$ cat src/rtl/wb_write_arbiter_if.sv
// Writeback request/commit bundle between the ALU/load producers,
// the write arbiter and the register-file write port.
interface wb_write_arbiter_if #(
  parameter int WIDTH    = 32,
  parameter int REG_BITS = 5
);
  logic                      alu_valid;
  logic [REG_BITS-1:0]       alu_reg;
  logic [WIDTH-1:0]          alu_data;
  logic                      alu_ready;
  logic                      mem_valid;
  logic [REG_BITS-1:0]       mem_reg;
  logic [WIDTH-1:0]          mem_data;
  logic                      mem_ready;
  logic                      wb_stall;
  logic                      reg_write;
  logic [REG_BITS-1:0]       write_reg;
  logic [WIDTH-1:0]          write_data;
  logic [(2**REG_BITS)-1:0]  pending;
  logic                      full;
  logic                      drop_pulse;

  modport master (
    output alu_valid, alu_reg, alu_data,
    output mem_valid, mem_reg, mem_data,
    output wb_stall,
    input  alu_ready, mem_ready,
    input  reg_write, write_reg, write_data,
    input  pending, full, drop_pulse
  );

  modport slave (
    input  alu_valid, alu_reg, alu_data,
    input  mem_valid, mem_reg, mem_data,
    input  wb_stall,
    output alu_ready, mem_ready,
    output reg_write, write_reg, write_data,
    output pending, full, drop_pulse
  );
endinterface

$ cat src/rtl/wb_write_arbiter.sv
// Merges ALU and load writebacks into one in-order queue that
// drains into the register-file write port, one entry per cycle.
module wb_write_arbiter #(
  parameter int DEPTH    = 4,
  parameter int WIDTH    = 32,
  parameter int REG_BITS = 5
) (
  input logic           clk,
  input logic           rst,
  wb_write_arbiter_if.slave bus
);
  localparam int PW = $clog2(DEPTH);
  localparam int CW = PW + 1;
  localparam int NR = 2 ** REG_BITS;

  typedef struct packed {
    logic [REG_BITS-1:0] rd;
    logic [WIDTH-1:0]    data;
  } entry_t;

  entry_t        q [DEPTH];
  logic [PW-1:0] rd_ptr;
  logic [PW-1:0] wr_ptr;
  logic [CW-1:0] count;
  logic [CW-1:0] free;
  logic          rr_ptr;
  logic          drop_q;

  logic          alu_drop;
  logic          mem_drop;
  logic          alu_req;
  logic          mem_req;
  logic          alu_ok;
  logic          mem_ok;
  logic          contend;
  logic          push_alu;
  logic          push_mem;
  logic          pop;
  logic          head_valid;
  logic [NR-1:0] pend;

  function automatic logic is_drop(
    input logic [REG_BITS-1:0] r
  );
    return (r == '0) || (r == REG_BITS'(30));
  endfunction

  assign free = CW'(DEPTH) - count;

  always_comb begin
    alu_drop = is_drop(bus.alu_reg);
    mem_drop = is_drop(bus.mem_reg);
    alu_req  = bus.alu_valid && !alu_drop;
    mem_req  = bus.mem_valid && !mem_drop;
    contend  = alu_req && mem_req
             && (free == CW'(1));
    alu_ok   = 1'b0;
    mem_ok   = 1'b0;
    unique case (1'b1)
      (free >= CW'(2)): begin
        alu_ok = 1'b1;
        mem_ok = 1'b1;
      end
      (free == CW'(1)): begin
        // Single slot left: rr_ptr breaks the tie.
        alu_ok = !(mem_req && rr_ptr);
        mem_ok = !(alu_req && !rr_ptr);
      end
      (free == '0): begin
        alu_ok = 1'b0;
        mem_ok = 1'b0;
      end
      default: begin
        alu_ok = 1'b0;
        mem_ok = 1'b0;
      end
    endcase
    push_alu = !rst && alu_req && alu_ok;
    push_mem = !rst && mem_req && mem_ok;
  end

  assign bus.alu_ready = !rst && (alu_drop || alu_ok);
  assign bus.mem_ready = !rst && (mem_drop || mem_ok);

  assign head_valid     = (count != '0);
  assign pop            = head_valid && !bus.wb_stall;
  assign bus.reg_write  = head_valid;
  assign bus.write_reg  = head_valid ? q[rd_ptr].rd   : '0;
  assign bus.write_data = head_valid ? q[rd_ptr].data : '0;
  assign bus.full       = (count == CW'(DEPTH));
  assign bus.drop_pulse = drop_q;
  assign bus.pending    = pend;

  always_comb begin
    pend = '0;
    for (int i = 0; i < DEPTH; i++) begin
      if ({1'b0, PW'(i) - rd_ptr} < count) begin
        pend[q[i].rd] = 1'b1;
      end
    end
    pend[0]  = 1'b0;
    pend[30] = 1'b0;
  end

  always_ff @(posedge clk) begin
    if (push_alu) begin
      q[wr_ptr] <= '{bus.alu_reg, bus.alu_data};
    end
    if (push_mem) begin
      q[wr_ptr + PW'(push_alu)] <=
        '{bus.mem_reg, bus.mem_data};
    end
  end

  always_ff @(posedge clk) begin
    if (rst) begin
      rd_ptr <= '0;
      wr_ptr <= '0;
      count  <= '0;
      rr_ptr <= 1'b0;
      drop_q <= 1'b0;
    end else begin
      if (pop) begin
        rd_ptr <= rd_ptr + PW'(1);
      end
      wr_ptr <= wr_ptr + PW'(push_alu)
              + PW'(push_mem);
      count  <= count + CW'(push_alu)
              + CW'(push_mem) - CW'(pop);
      if (contend) begin
        rr_ptr <= !rr_ptr;
      end
      drop_q <= (bus.alu_valid && alu_drop)
             || (bus.mem_valid && mem_drop);
    end
  end
endmodule

$ cat src/flat_wrapper.sv
// flat-port wrapper written by rule: the top's interface ports become plain ports
module wb_write_arbiter_flat 
#(
  parameter int DEPTH    = 4,
  parameter int WIDTH    = 32,
  parameter int REG_BITS = 5
)
  (clk, rst, bus_alu_valid, bus_alu_reg, bus_alu_data, bus_mem_valid, bus_mem_reg, bus_mem_data, bus_wb_stall, bus_alu_ready, bus_mem_ready, bus_reg_write, bus_write_reg, bus_write_data, bus_pending, bus_full, bus_drop_pulse);
  wb_write_arbiter_if #(.WIDTH(WIDTH), .REG_BITS(REG_BITS)) bus_i ();
  input logic clk;
  input logic rst;
  input wire logic [$bits(bus_i.alu_valid)-1:0] bus_alu_valid;
  input wire logic [$bits(bus_i.alu_reg)-1:0] bus_alu_reg;
  input wire logic [$bits(bus_i.alu_data)-1:0] bus_alu_data;
  input wire logic [$bits(bus_i.mem_valid)-1:0] bus_mem_valid;
  input wire logic [$bits(bus_i.mem_reg)-1:0] bus_mem_reg;
  input wire logic [$bits(bus_i.mem_data)-1:0] bus_mem_data;
  input wire logic [$bits(bus_i.wb_stall)-1:0] bus_wb_stall;
  output wire logic [$bits(bus_i.alu_ready)-1:0] bus_alu_ready;
  output wire logic [$bits(bus_i.mem_ready)-1:0] bus_mem_ready;
  output wire logic [$bits(bus_i.reg_write)-1:0] bus_reg_write;
  output wire logic [$bits(bus_i.write_reg)-1:0] bus_write_reg;
  output wire logic [$bits(bus_i.write_data)-1:0] bus_write_data;
  output wire logic [$bits(bus_i.pending)-1:0] bus_pending;
  output wire logic [$bits(bus_i.full)-1:0] bus_full;
  output wire logic [$bits(bus_i.drop_pulse)-1:0] bus_drop_pulse;
  assign bus_i.alu_valid = bus_alu_valid;
  assign bus_i.alu_reg = bus_alu_reg;
  assign bus_i.alu_data = bus_alu_data;
  assign bus_i.mem_valid = bus_mem_valid;
  assign bus_i.mem_reg = bus_mem_reg;
  assign bus_i.mem_data = bus_mem_data;
  assign bus_i.wb_stall = bus_wb_stall;
  assign bus_alu_ready = bus_i.alu_ready;
  assign bus_mem_ready = bus_i.mem_ready;
  assign bus_reg_write = bus_i.reg_write;
  assign bus_write_reg = bus_i.write_reg;
  assign bus_write_data = bus_i.write_data;
  assign bus_pending = bus_i.pending;
  assign bus_full = bus_i.full;
  assign bus_drop_pulse = bus_i.drop_pulse;
  wb_write_arbiter #(.DEPTH(DEPTH), .WIDTH(WIDTH), .REG_BITS(REG_BITS)) u_core (.clk(clk), .rst(rst), .bus(bus_i));
endmodule
$ cat config.mk
export PLATFORM = ihp-sg13g2
export DESIGN_NAME = wb_write_arbiter_flat
export DESIGN_NICKNAME = d
export VERILOG_FILES = /design/src/rtl/wb_write_arbiter_if.sv /design/src/rtl/wb_write_arbiter.sv /design/src/flat_wrapper.sv
export SDC_FILE = /design/constraint.sdc
export NUM_CORES = 1
export LEC_CHECK = 0
export BUFFER_PORTS_ARGS = -buffer_cell sg13g2_buf_2
export CORE_MARGIN = 18
export CORE_UTILIZATION = 35
export DETAILED_ROUTE_END_ITERATION = 10
export PLACE_DENSITY = 0.52
export SLEW_MARGIN = 0
export SYNTH_ARGS = -nofsm -noshare
export SYNTH_HDL_FRONTEND = slang
export SYNTH_SLANG_ARGS = --single-unit
$ cat constraint.sdc
create_clock -name clk -period 1.8 [get_ports clk]
set_clock_uncertainty 0.1 [all_clocks]
set_input_delay 0.09 -clock clk [delete_from_list [all_inputs] [get_ports clk]]
set_output_delay 0.09 -clock clk [all_outputs]
set_load 0.03 [all_outputs]
-- Word-level counts from Yosys, hierarchy flattened
Memory sizes are Yosys's and may differ from the RTL's. A register that Yosys moved wholly into a read port is not among the register bits.
Cells that the tools add are included.
- add/sub/neg operators: 11
- $mul: 0
- div/mod/pow operators: 0
- magnitude comparators: 13
- equal/unequal tests: 4
- shift-type cells: 0
- mux-type cells: 22
- bitwise logic cells: 3
- reduce and logical (&&, ||, !) cells: 34
- operators by type and width (cell ; count):
    two-way mux 32 bit ; 5
    bitwise OR 32 bit ; 3
    < comparator 5 x 6 -> 1 bit (second input constant) ; 4
    demux 1 bit (select 5 bit) ; 4
    >= comparator 5 x 1 -> 1 bit (second input constant) ; 4
    logical AND 1 bit ; 19
    < comparator 2 x 3 -> 1 bit ; 4
    == test 5 bit (second input constant) ; 2
    logical NOT 5 bit ; 2
    two-way mux 1 bit ; 8
    logical NOT 1 bit ; 7
    adder 3 x 1 -> 3 bit ; 2
    logical OR 1 bit ; 5
    two-way mux 5 bit ; 1
    adder 2 x 1 -> 2 bit ; 2
    two-way mux 2 bit ; 2
    one-hot mux 1 bit (2 select lines) ; 2
    subtractor 1 x 2 -> 2 bit (first input constant) ; 2
    subtractor 2 bit (first input constant) ; 2
    == test 3 x 1 -> 1 bit (second input constant) ; 1
    == test 3 bit (second input constant) ; 1
    >= comparator 3 x 2 -> 1 bit (second input constant) ; 1
    nonzero test 3 bit ; 1
    subtractor 3 x 1 -> 3 bit ; 1
    other kinds (2) ; 2
- flip-flop bits (word level): 9
- latch bits: 0
- memory bits (writable): 148
- ROM bits: 0
- input bits: 79
- output and inout port bits: 74
- logic and storage cells: 93
- memories kept: 1
- memory list (name ; depth ; width ; read ports ; clocked after memory_dff ; write ports ; line ; RTL):
    u_core.q ; 4 ; 37 ; 5 ; 1 ; 2 ; wb_write_arbiter.sv:21 ; entry_t q [DEPTH];

-- Logic depth before layout (Yosys ltp)
Gate-level depths: netlist of the first run.
An unclocked memory read counts as a cell.
- depth in word-level cells: 12
- gate-level depth with buffers: 12
- depth with buffers taken out: 8

-- Least setup slack after synthesis of the first run
Ideal clock, no wire load.
- kind: reg2reg
- start point: reg u_core.count[1]
- end point: mem u_core.q[0][36] (netlist name)
- setup time: 0.117 ns
- arrival time: 1.285 ns
- required time: 1.583 ns
- slack: 0.298 ns
- cell stages (with the launch flop): 12
- path buffers: 4
- period minus slack after synthesis: 1.502 ns
- cells stage by stage: dfrbpq_1 -> buf_8 -> nor2_1 -> nand2_2 -> inv_1 -> nor2_1 -> buf_4 -> and3_1 -> a221oi_1 -> buf_4 -> buf_4 -> a21o_1
- RTL lines (item ; line ; RTL):
    from (decl) ; wb_write_arbiter.sv:24 ; logic [CW-1:0] count;
    from (signal assigned) ; wb_write_arbiter.sv:128 ; count <= count + CW'(push_alu)
    to (decl) ; wb_write_arbiter.sv:21 ;

-- Worst setup path after layout of the first run
- start point: reg u_core.count[0]
- end point: out bus_pending[31]
- cells in the longest elaborated chain, start to end: 8
- elaborated cells on any way between the ends: 11
- classes of those cells: order compare (4); mux (4); bitwise (3)
- ends and longest elaborated chain (item ; line ; RTL):
    < comparator 2 x 3 -> 1 bit ; wb_write_arbiter.sv:97 ; if ({1'b0, PW'(i) - rd_ptr} < count) begin
    two-way mux 32 bit ; wb_write_arbiter.sv:97 ;
    bitwise OR 32 bit (no line) ; n/a ;
    two-way mux 32 bit ; wb_write_arbiter.sv:97 ;
    bitwise OR 32 bit (no line) ; n/a ;
    two-way mux 32 bit ; wb_write_arbiter.sv:97 ;
    bitwise OR 32 bit (no line) ; n/a ;
    two-way mux 32 bit * ; wb_write_arbiter.sv:97 ;
    to (decl) ; flat_wrapper.sv:24 ; output wire logic [$bits(bus_i.pending)-1:0] bus_pending;
Mark *: on every way between the ends. The rest lies on a longest branch, timed or not.

==> results of run 1 <==
timing repair:
action,in CTS,in global routing
setup endpoints to repair,91,164
setup buffers,3,15
gates resized for setup,23,97
cloned,0,0
pin swaps,5,36
hold buffers,77,0
hold endpoints to repair,156,0
final timing paths:
path                                                 start                         end  cells after the start
worst max register to register  u_core.count[1]$_SDFF_PP0_   u_core.q[1][10]$_DFFE_PP_                     10
worst min register to register   u_core.q[1][30]$_DFFE_PP_   u_core.q[1][30]$_DFFE_PP_                      2
worst max-delay path            u_core.count[0]$_SDFF_PP0_             bus_pending[31]                      9
worst min-delay path                         bus_alu_valid  u_core.rr_ptr$_SDFFE_PP0P_                      6
worst max-delay path: stages, from the launching register on:
cell,delay [ps]
dfrbpq_2,200
buf_8,80
o21ai_1,120
nand2_1,90
a21oi_2,150
nor2b_1,70
and2_2,170
nand4_1,70
nand3_1,120
buf_2,150
power by group through the flow:
| stage | registers (mW) | logic, mW | clock network, mW |
|---|---|---|---|
| 2_1_floorplan | 7.02 | 2.78 | 0 |
| 3_3_place_gp | 7.35 | 3.59 | 0 |
| 3_5_place_dp | 7.37 | 3.63 | 0 |
| 4_1_cts | 7.34 | 3.78 | 3.89 |
| 5_1_grt | 7.46 | 4.26 | 4.05 |
| 6_report | 7.34 | 3.92 | 3.85 |
layer usage:
layer / share of wire / wire length, µm / vias to the layer above
Metal2: 0.52 / 24700 / 4303
Metal3: 0.45 / 21200 / 241
Metal1: - / - / 4859
Metal5: 0.00070 / 33 / -
Metal4: 0.028 / 1340 / 6
flip-flops by register name, indices dropped and copies added, names as in the netlist, named ones only:
name,cells
u_core.wr_ptr,2
u_core.rr_ptr,1
u_core.rd_ptr,2
u_core.count,3
u_core.q,148
u_core.bus.drop_pulse,1
cells by family after synthesis:
family	Yosys count	share of synthesized area
buffers and inverters	182	0.104
AO/OA/AOI/OAI	281	0.168
XOR/XNOR	6	0.00486
multiplexers	37	0.0787
other	2	0.000810
flip-flops	159	0.435
AND/OR/NAND/NOR	466	0.209
through the flow:
step	setup WS [ps]	hold slack, ps	total power [mW]	std cells
floorplan	298	83.5	9.81	1292
CTS	7.74	41.3	15.0	1586
detailed placement	-4.73	159	11.0	1456
global placement	26.7	158	10.9	1456
global route	-53.0	80.5	15.8	1600
finish	23.7	67.4	15.1	1600
synthesized netlist by cell type (all sizes together), types with 2 or more instances:
master    n
a21o     41
and2     18
inv      56
nand3b    2
or2       3
buf     126
nor4      4
mux4     37
nor2     32
nand2b    4
nand2   302
nand4    11
o21ai    52
a221oi    3
nor3     17
xnor2     5
nor2b    54
and3      6
nand3    10
dfrbpq  159
a22oi   170
a21oi    15
layout make-up:
type / instances / area [µm²] / area share
clock buffers: 49 / 1500 / 0.0621
tie cells: 161 / 1170 / 0.0483
repair buffers: 384 / 4980 / 0.206
multi-input cells: 790 / 8450 / 0.349
clock inverters: 1 / 5.44 / 0.000225
inverters: 56 / 307 / 0.0127
flip-flops and latches: 159 / 7800 / 0.322
cell usage in the layout (no fill, tap or decap), types with 3 or more instances in the layout:
cell and n:
and2_1 16, nand2_1 282, buf_2 151, nor4_2 3, buf_16 17, tiehi 159, a21o_1 41, and3_1 5
inv_1 56, nand3_1 10, nor2b_2 4, a221oi_1 3, mux4_1 37, nor3_1 10, nor3_2 7, dlygate4sd3_1 76
dfrbpq_1 155, a22oi_1 170, nand2b_1 4, a21oi_2 4, buf_1 65, nor2_1 20, dfrbpq_2 4, buf_4 32
nor2_2 12, nand4_1 11, buf_8 91, o21ai_1 52, nand2_2 20, xnor2_1 5, a21oi_1 11, nor2b_1 50
==> reports/results.tsv, run 1 <==
stage	metric	value	unit
global_routing	GRT Residual Overflow	0	
die	Tapcell Cnt	0	
detailed_routing	drt wl/cell	29.6	µm
logic_synthesis	Synth Instances	1133	
clock_network	Root Buffer	buf_8	
hold_path	Hold Crit Class	primary input to flip-flop	
layout	area grow syn2layout	35.1	%
pwr	Seq pwr share	0.486	
global_routing	vias in the first global route	9752	
die	IO Count	153	
clock_network	H-Tree Depth	5	
layout	Util after Layout	0.481	
pwr	Worst VDD drop	0.0132	V
timing	max-slew violations	0	
placed_design	Post-Place Cell Area	20600	µm²
logic_synthesis	Syn Std Cell Area	17900	µm²
clock_network	register clock-pin slew on the reported worst setup and hold paths	30	ps
layout	Final nets	1680	
timing	max-fanout violation count	1	
global_routing	GR Metal3 Demand/Resource	0.145	
global_routing	initial antenna violation count	0	
layout	Inserted Diodes	0	
logic_synthesis	Seq/Total Area, Yosys	0.435	
global_routing	Overall Global Routing Usage	0.0884	
layout	fraction of layout cells with a size suffix above 1	0.219	
die	cell row count	59	
die	Die H	262	µm
pwr	Leakage	1810	nW
pwr	combinational share of power	0.260	
logic_synthesis	leading area contributor after synthesis	dfrbpq_1	
setup_path	FF-to-FF setup slack	120	ps
pwr	Clock Power Share	0.255	
clock_network	CTS tree	done	
outcome	failing checks	fanout limit	
setup_path	CP Data Required Time	1610	ps
timing	Max Freq	0.563	GHz
placed_design	HPWL after DPL	36.5	mm
placed_design	I/O Buffers	150	
timing	setup violators final	0	
timing	Final period util	0.987	
logic_synthesis	synthesized area per cell	15.8	µm²
setup_path	CP arrival	1590	ps
detailed_routing	Iteration-0 DRC Markers	424	
setup_path	crit path launch type	flip-flop	
timing	Tmin final	1780	ps
placed_design	GPL Wtd Cong	0.517	
timing	RSZ-0062 raised after global routing	true	
detailed_routing	final wirelength	47.3	mm
detailed_routing	Detail Route Antenna Nets	0	
logic_synthesis	Synth Flop Type	dfrbpq_1	
logic_synthesis	Synth area leaders	dfrbpq_1 43%, nand2_1 12%, a22oi_1 10%	
logic_synthesis	Yosys warning count	1	
global_routing	GR Util Metal2	0.215	
clock_network	clock sinks	159	
layout	final instance area	24200	µm²
detailed_routing	DRC	0	
logic_synthesis	Synth cell types	37	
clock_network	Clk Latency, worst-skew pair	370	ps
pwr	PwrDens	624	nW/µm²
detailed_routing	Vias	9409	
timing	final hold vios	0	
outcome	status	complete, but fails checks	
die	DIE WIDTH	262	µm
setup_path	Crit Path Class	flip-flop to output pin	
detailed_routing	drt first pass iters	5	
die	Die ar.	68800	µm²
global_routing	largest net degree at the start of global routing	17	
setup_path	CP Capture Type	output pin	
global_routing	gr busiest metal	Metal2	
job	total of max-cap violations	0	
pwr	Int Pwr	11.3	mW
die	Core Region	50300	µm²
pwr	sw frac	0.253	
die	initial core utilization	0.356	
timing	Worst Max-Slew Pin Slew	436	ps
layout	Filler cells	2979	
global_routing	global-route wire length before repair	70.2	mm
clock_network	CTS Buf Count	49	
global_routing	Metal4 Use GR	0.000440	
setup_path	Critical Path Fanout Max	8	
logic_synthesis	synthesis-stage register bit count	159	
detailed_routing	Via density	5.88	
clock_network	Bufs on Longest Clock Path	3	
pwr	Psw	3.82	mW
timing	Setup TNS	0	ps
timing	Relative slew margins	0.826	
logic_synthesis	share of the synthesized area in the top cell type	0.435	
Power figures use the tool's default switching activity.
==> run 2: changes to the inputs <==
Settings changed: GPL_TIMING_DRIVEN set to 0.
Clock period 1.8 ns to 2.01 ns, I/O delays scaled along.
==> run 2 against run 1 <==
The flow still finishes with violations (fanout limit). Flip-flop and latch count is the same. Register-to-register slack is essentially flat. Power shrank 8.7%. Non-clock buffer count grew 56. Clock power shrank 9.9%. First-iteration DRC count grew 19%. Sequential share of layout area shrank 0.46 points. Die area is the same. Setup slack gained 84 ps. Largest cell class unchanged. Critical path type is now primary input to flip-flop. Sequential power shrank 13%. Global-route usage grew 1.1 points.
==> reports/results.tsv, run 2 (synthesized netlist as in run 1, its figures left out) <==
stage	metric	value	unit
clock_network	Bufs on Longest Clock Path	3	
pwr	combinational share of power	0.283	
global_routing	GRT Residual Overflow	0	
timing	final hold vios	0	
clock_network	clock sinks	159	
placed_design	HPWL after DPL	40.0	mm
layout	Storage cell area	7790	µm²
layout	fraction of layout cells with a size suffix above 1	0.218	
timing	RSZ-0062 raised after global routing	false	
timing	Final period util	0.947	
detailed_routing	drt first pass iters	4	
clock_network	H-Tree Depth	5	
detailed_routing	drt wl/cell	31.9	µm
setup_path	CP arrival	2060	ps
die	Tapcell Cnt	0	
setup_path	Crit Path Class	primary input to flip-flop	
die	initial core utilization	0.356	
timing	Worst Max-Slew Pin Slew	349	ps
placed_design	I/O Buffers	137	
layout	Largest register FFs	148	
global_routing	global-route wire length before repair	76.5	mm
pwr	Seq pwr share	0.465	
clock_network	CTS Buf Count	49	
hold_path	Hold Crit Class	primary input to flip-flop	
pwr	PwrDens	562	nW/µm²
layout	most common cell after layout, fill and taps aside	nand2_1	
global_routing	vias in the first global route	9927	
clock_network	Root Buffer	buf_8	
job	total of max-cap violations	0	
layout	area grow syn2layout	37.0	%
outcome	failing checks	fanout limit	
global_routing	GR Metal3 Demand/Resource	0.159	
pwr	Int Pwr	10.2	mW
layout	most frequent cells in the layout	300 x nand2_1, 176 x buf_2, 170 x a22oi_1	
detailed_routing	Detail Route Antenna Nets	0	
detailed_routing	DRC	0	
pwr	Psw	3.58	mW
pwr	sw frac	0.259	
outcome	status	complete, but fails checks	
global_routing	initial antenna violation count	0	
global_routing	largest net degree at the start of global routing	17	
global_routing	Overall Global Routing Usage	0.0996	
die	cell row count	59	
detailed_routing	final wirelength	52.8	mm
clock_network	CTS tree	done	
die	Die ar.	68800	µm²
layout	area occupied by multi-input gates	8380	µm²
placed_design	GPL Wtd Cong	0.514	
die	Die H	262	µm
setup_path	Critical Path Fanout Max	8	
detailed_routing	Via density	5.88	
layout	top flop regs	u_core.q: 148 flops, u_core.count: 3 flops	
layout	Filler cells	3015	
pwr	Leakage	1770	nW
clock_network	Clk Latency, worst-skew pair	370	ps
die	DIE WIDTH	262	µm
layout	Util after Layout	0.488	
layout	largest reg by FF count	u_core.q	
timing	Tmin final	1900	ps
clock_network	register clock-pin slew on the reported worst setup and hold paths	30	ps
setup_path	CP Data Required Time	2160	ps
detailed_routing	Vias	9732	
pwr	Worst VDD drop	0.0153	V
layout	Inserted Diodes	0	
timing	Setup TNS	0	ps
detailed_routing	Iteration-0 DRC Markers	505	
timing	Relative slew margins	0.861	
timing	Max Freq	0.526	GHz
setup_path	CP Capture Type	flip-flop	
timing	setup violators final	0	
timing	max-slew violations	0	
global_routing	Metal4 Use GR	0.00421	
pwr	Clock Power Share	0.252	
global_routing	gr busiest metal	Metal2	
layout	Final nets	1736	
global_routing	GR Util Metal2	0.244	
timing	max-fanout violation count	1	
die	IO Count	153	
die	Core Region	50300	µm²
setup_path	crit path launch type	primary input	
## run 2: layer usage
metal | routed length (µm) | share of wire | vias up
Metal2 | 27300 | 0.52 | 4483
Metal5 | 0 | 0 | -
Metal4 | 2110 | 0.040 | 0
Metal3 | 23400 | 0.44 | 267
Metal1 | - | - | 4982
## run 2: worst max-delay path: stages
cell and delay, ps:
dlygate4sd3_1 370, buf_1 170, a21o_1 160, buf_8 90, a22oi_1 130, nor2b_1 100, o21ai_1 190, buf_4 160
buf_2 180, buf_8 130, buf_2 150, nand2_1 80, nand2_1 40
## run 2: cell type report
| type | count | share of cell area |
|---|---|---|
| multi-input cells | 790 | 0.341 |
| flip-flops and latches | 159 | 0.317 |
| repair buffers | 317 | 0.156 |
| plain buffers | 123 | 0.0639 |
| clock buffers | 49 | 0.0613 |
| tie cells | 161 | 0.0476 |
| inverters | 56 | 0.0125 |
| clock inverters | 1 | 0.000222 |
## run 2: stage by stage
| stage | cell area, µm² | hold WS [ps] | std cells | worst slack [ps] | power [mW] |
|---|---|---|---|---|---|
| after floorplan | 19100 | 94.0 | 1292 | 508 | 8.78 |
| after global placement | 20300 | 169 | 1429 | 2.72 | 9.83 |
| after detailed placement | 20800 | 174 | 1502 | -600 | 10.0 |
| after CTS | 24100 | 1.88 | 1639 | -3.23 | 13.7 |
| after global routing | 24500 | 18.9 | 1656 | 1.63 | 14.4 |
| final | 24500 | 25.2 | 1656 | 107 | 13.8 |
## run 2: timing repair
item                                    in CTS  in global routing
hold buffers                                80                  0
gates resized for setup                     93                 59
pin swaps                                    9                 13
endpoints found under the setup margin     208                158
endpoints found under the hold margin      152                  0
cloned                                       0                  0
setup buffers                                9                 18
## run 2: path summary, 6_finish.rpt
| path | to | depth (start not counted) | from | slack [ps] |
|---|---|---|---|---|
| max | u_core.q[1][32]$_DFFE_PP_ | 13 | bus_alu_reg[0] | 110 |
| min | u_core.count[2]$_SDFF_PP0_ | 4 | bus_wb_stall | 30 |
| max reg2reg | u_core.q[0][16]$_DFFE_PP_ | 13 | u_core.count[0]$_SDFF_PP0_ | 120 |
| min reg2reg | u_core.q[1][17]$_DFFE_PP_ | 2 | u_core.q[1][17]$_DFFE_PP_ | 180 |
## run 2: power groups by stage
stage	registers [mW]	clock network, mW	logic [mW]
after floorplan	6.29	0	2.49
after global placement	6.42	0	3.41
after detailed placement	6.44	0	3.59
after CTS	6.42	3.51	3.81
after global routing	6.50	3.66	4.26
final	6.41	3.47	3.91
==> run 3: changes to the inputs <==
Settings changed: ABC_AREA set to 1, PLACE_DENSITY 0.52 to 0.53.
==> run 3 against run 2 <==
Critical path depth increased by 10. Global-route usage grew 1.5 points. Sequential share of layout area up 0.13 points. First-iteration DRC count increased by 63%. Flip-flop and latch count unchanged. The flow still finishes with violations (fanout limit). Count of clock-buffer cells in the layout unchanged. Fmax decreased by 2.6%. Highest routed layer is now Metal5. Hold slack better by 73 ps. Critical path type unchanged.
==> reports/results.tsv, run 3 <==
stage	metric	value	unit
timing	RSZ-0062 raised after global routing	true	
die	cell row count	58	
clock_network	Root Buffer	buf_8	
job	total of max-cap violations	0	
setup_path	CP arrival	2090	ps
outcome	failing checks	fanout limit	
logic_synthesis	Synth area leaders	dfrbpq_1 45%, o21ai_1 12%, a21oi_1 8.1%	
setup_path	CP Capture Type	flip-flop	
timing	setup violators final	0	
logic_synthesis	leading area contributor after synthesis	dfrbpq_1	
die	Tapcell Cnt	0	
die	Die H	260	µm
global_routing	largest net degree at the start of global routing	17	
clock_network	CTS tree	done	
pwr	Int Pwr	10.5	mW
die	initial core utilization	0.357	
layout	Util after Layout	0.500	
setup_path	Critical Path Fanout Max	6	
layout	top flop regs	u_core.q: 148 flops, u_core.count: 3 flops	
setup_path	crit path launch type	primary input	
placed_design	HPWL after DPL	45.9	mm
detailed_routing	Detail Route Antenna Nets	0	
detailed_routing	drt first pass iters	5	
setup_path	CP Data Required Time	2150	ps
die	Die ar.	67400	µm²
logic_synthesis	Syn Std Cell Area	17500	µm²
layout	largest reg by FF count	u_core.q	
pwr	Clock Power Share	0.224	
layout	Inserted Diodes	0	
detailed_routing	final wirelength	60.1	mm
global_routing	vias in the first global route	10800	
clock_network	register clock-pin slew on the reported worst setup and hold paths	30	ps
clock_network	CTS Buf Count	49	
pwr	combinational share of power	0.345	
hold_path	hold depth	5	
pwr	PwrDens	635	nW/µm²
setup_path	Critical path destination	u_core.wr_ptr[1]$_SDFF_PP0_	
timing	Worst Max-Slew Pin Slew	469	ps
timing	Max Freq	0.512	GHz
global_routing	Overall Global Routing Usage	0.114	
clock_network	Bufs on Longest Clock Path	3	
setup_path	CP bufs+invs	14	
setup_path	CP Depth	23	
detailed_routing	Via density	6.13	
die	Core Region	48900	µm²
clock_network	Clk Latency, worst-skew pair	370	ps
logic_synthesis	most common cell in the netlist	o21ai_1	
setup_path	Slowest-stage cell, CP	dlygate4sd3_1	
logic_synthesis	top post-synthesis cells by count	232 x o21ai_1, 172 x nand2_1, 159 x dfrbpq_1, 156 x a21oi_1, 140 x inv_1	
die	IO Count	153	
detailed_routing	drt wl/cell	33.2	µm
timing	max-slew violations	0	
logic_synthesis	synthesized area per cell	13.9	µm²
timing	Final period util	0.972	
logic_synthesis	Seq/Total Area, Yosys	0.446	
logic_synthesis	Synth cell types	29	
setup_path	worst reg-to-reg path cell count	20	
logic_synthesis	Synth Instances	1256	
setup_path	worst setup path startpoint	bus_mem_reg[3]	
timing	Tmin final	1950	ps
setup_path	crit-path cells	dlygate4sd3_1 > buf_8 > inv_2 > nand2_1 > nand2_1 > nand3_1 > nand3_1 > nand2_2 > inv_2 > nand2_2 > xnor2_1 > buf_1 > buf_1 > buf_1 > buf_1 > buf_1 > buf_2 > buf_2 > buf_1 > buf_1 > buf_1 > and2_1 > nor3_2	
layout	Filler cells	2961	
pwr	Psw	5.02	mW
setup_path	most frequent CP cell	buf_1	
logic_synthesis	synthesis-stage register bit count	159	
setup_path	FF-to-FF Start	u_core.count[2]$_SDFF_PP0_	
setup_path	Crit Path Class	primary input to flip-flop	
global_routing	global-route wire length before repair	85.6	mm
pwr	Seq pwr share	0.431	
timing	max-fanout violation count	1	
placed_design	I/O Buffers	144	
logic_synthesis	Synth Flop Type	dfrbpq_1	
pwr	Leakage	1690	nW
outcome	status	complete, but fails checks	
detailed_routing	Iteration-0 DRC Markers	822	
clock_network	clock sinks	159	
setup_path	R2R Path End	u_core.wr_ptr[1]$_SDFF_PP0_	
placed_design	GPL Wtd Cong	0.506	
layout	area grow syn2layout	39.8	%
layout	Largest register FFs	148	
setup_path	CP peak stage delay	380	ps
layout	most frequent cells in the layout	232 x o21ai_1, 192 x buf_2, 170 x nand2_1	
pwr	sw frac	0.323	
layout	Final nets	1891	
placed_design	Placement Setup Slack	-490	ps
layout	most common cell after layout, fill and taps aside	o21ai_1	
timing	final hold vios	0	
timing	setup ws final	55.6	ps
detailed_routing	DRC	0	
detailed_routing	Vias	11100	
die	DIE WIDTH	260	µm
logic_synthesis	share of the synthesized area in the top cell type	0.446	
logic_synthesis	Yosys warning count	1	
clock_network	H-Tree Depth	5	
global_routing	GRT Residual Overflow	0	
timing	Relative slew margins	0.813	
layout	fraction of layout cells with a size suffix above 1	0.208	
setup_path	CP top delay family	buffers and inverters	
pwr	Worst VDD drop	0.0107	V
global_routing	initial antenna violation count	0	
hold_path	Hold Crit Class	primary input to flip-flop	
setup_path	FF-to-FF setup slack	70	ps
==> run 3: cell types whose count changed after synthesis, moves of 32 or more <==
| cell | delta |
|---|---|
| nand2_1 | -129 |
| inv_1 | +84 |
| o21ai_1 | +180 |
| a22oi_1 | -50 |
| a21oi_1 | +141 |
| nor3_1 | +32 |
| a21o_1 | -41 |
| mux4_1 | -37 |
==> run 3: area by class of cell <==
type                       count  area, µm²  area share
clock inverter                 1       5.44    0.000223
tie                          161       1170      0.0478
sequential                   159       7790       0.319
timing repair buffer         346       4080       0.167
clock buffer                  49       1500      0.0615
buffer                        99       1240      0.0507
multi-input combinational    850       7850       0.321
inverter                     146        813      0.0332
==> run 3: power groups by stage <==
stage	Clock [mW]	Sequential, mW	Combinational (mW)
2_1_floorplan	0	6.60	2.98
3_5_place_dp	0	6.70	4.85
3_3_place_gp	0	6.68	4.61
4_1_cts	3.50	6.67	5.14
5_1_grt	3.63	6.77	5.86
6_report	3.48	6.69	5.37
==> run 3: cell families after synthesis <==
family / synth area share
XOR/XNOR: 0.00166
AND/OR/NAND/NOR: 0.161
AO/OA/AOI/OAI: 0.276
buffers and inverters: 0.115
flip-flops: 0.446
other: 0.000830
==> run 3: through the flow <==
stage / setup TNS (ps) / instances / total power, mW / instance area [µm²] / hold slack [ps]
after floorplan: 0 / 1415 / 9.58 / 18600 / 124
after global placement: 0 / 1559 / 11.3 / 19900 / 178
after detailed placement: -41920 / 1639 / 11.6 / 20500 / 163
after CTS: 0 / 1784 / 15.3 / 23800 / 50.0
after global routing: -347 / 1811 / 16.3 / 24500 / 110
final: 0 / 1811 / 15.5 / 24500 / 97.9
==> run 3: tightest hold or removal path, cell delays in order <==
cell and delay, ps:
buf_4 80, buf_1 140, inv_1 130, nand2_1 60, nor2b_1 30
==> run 3: what timing repair did <==
| action | 4_1_cts | 5_1_grt |
|---|---|---|
| endpoints found under the setup margin | 177 | 173 |
| endpoints found under the hold margin | 155 | 0 |
| gates resized for setup | 91 | 92 |
| hold buffers | 82 | 0 |
| setup buffers | 13 | 28 |
| pin swaps | 2 | 16 |
==> run 3: worst min path at each step <==
| stage | from | endpoint | slack, ps |
|---|---|---|---|
| finish | rst | u_core.count[2]$_SDFF_PP0_ | 100 |
| global route | rst | u_core.count[2]$_SDFF_PP0_ | 110 |
| CTS | bus_mem_valid | u_core.count[0]$_SDFF_PP0_ | 50 |
| global placement | u_core.q[1][22]$_DFFE_PP_ | u_core.q[1][22]$_DFFE_PP_ | 180 |
| floorplan | bus_mem_valid | u_core.bus.drop_pulse$_SDFF_PP0_ | 120 |
| detailed placement | rst | u_core.rr_ptr$_SDFFE_PP0P_ | 160 |
==> run 3: routing by layer <==
layer   vias up  part of all wire  wire length, µm  global-route usage
Metal1     5425                 -                -                   -
Metal2     5223              0.47            28100               0.263
Metal3      440              0.48            28700               0.198
Metal4       10             0.053             3180             0.00242
Metal5        -            0.0011               66                   0
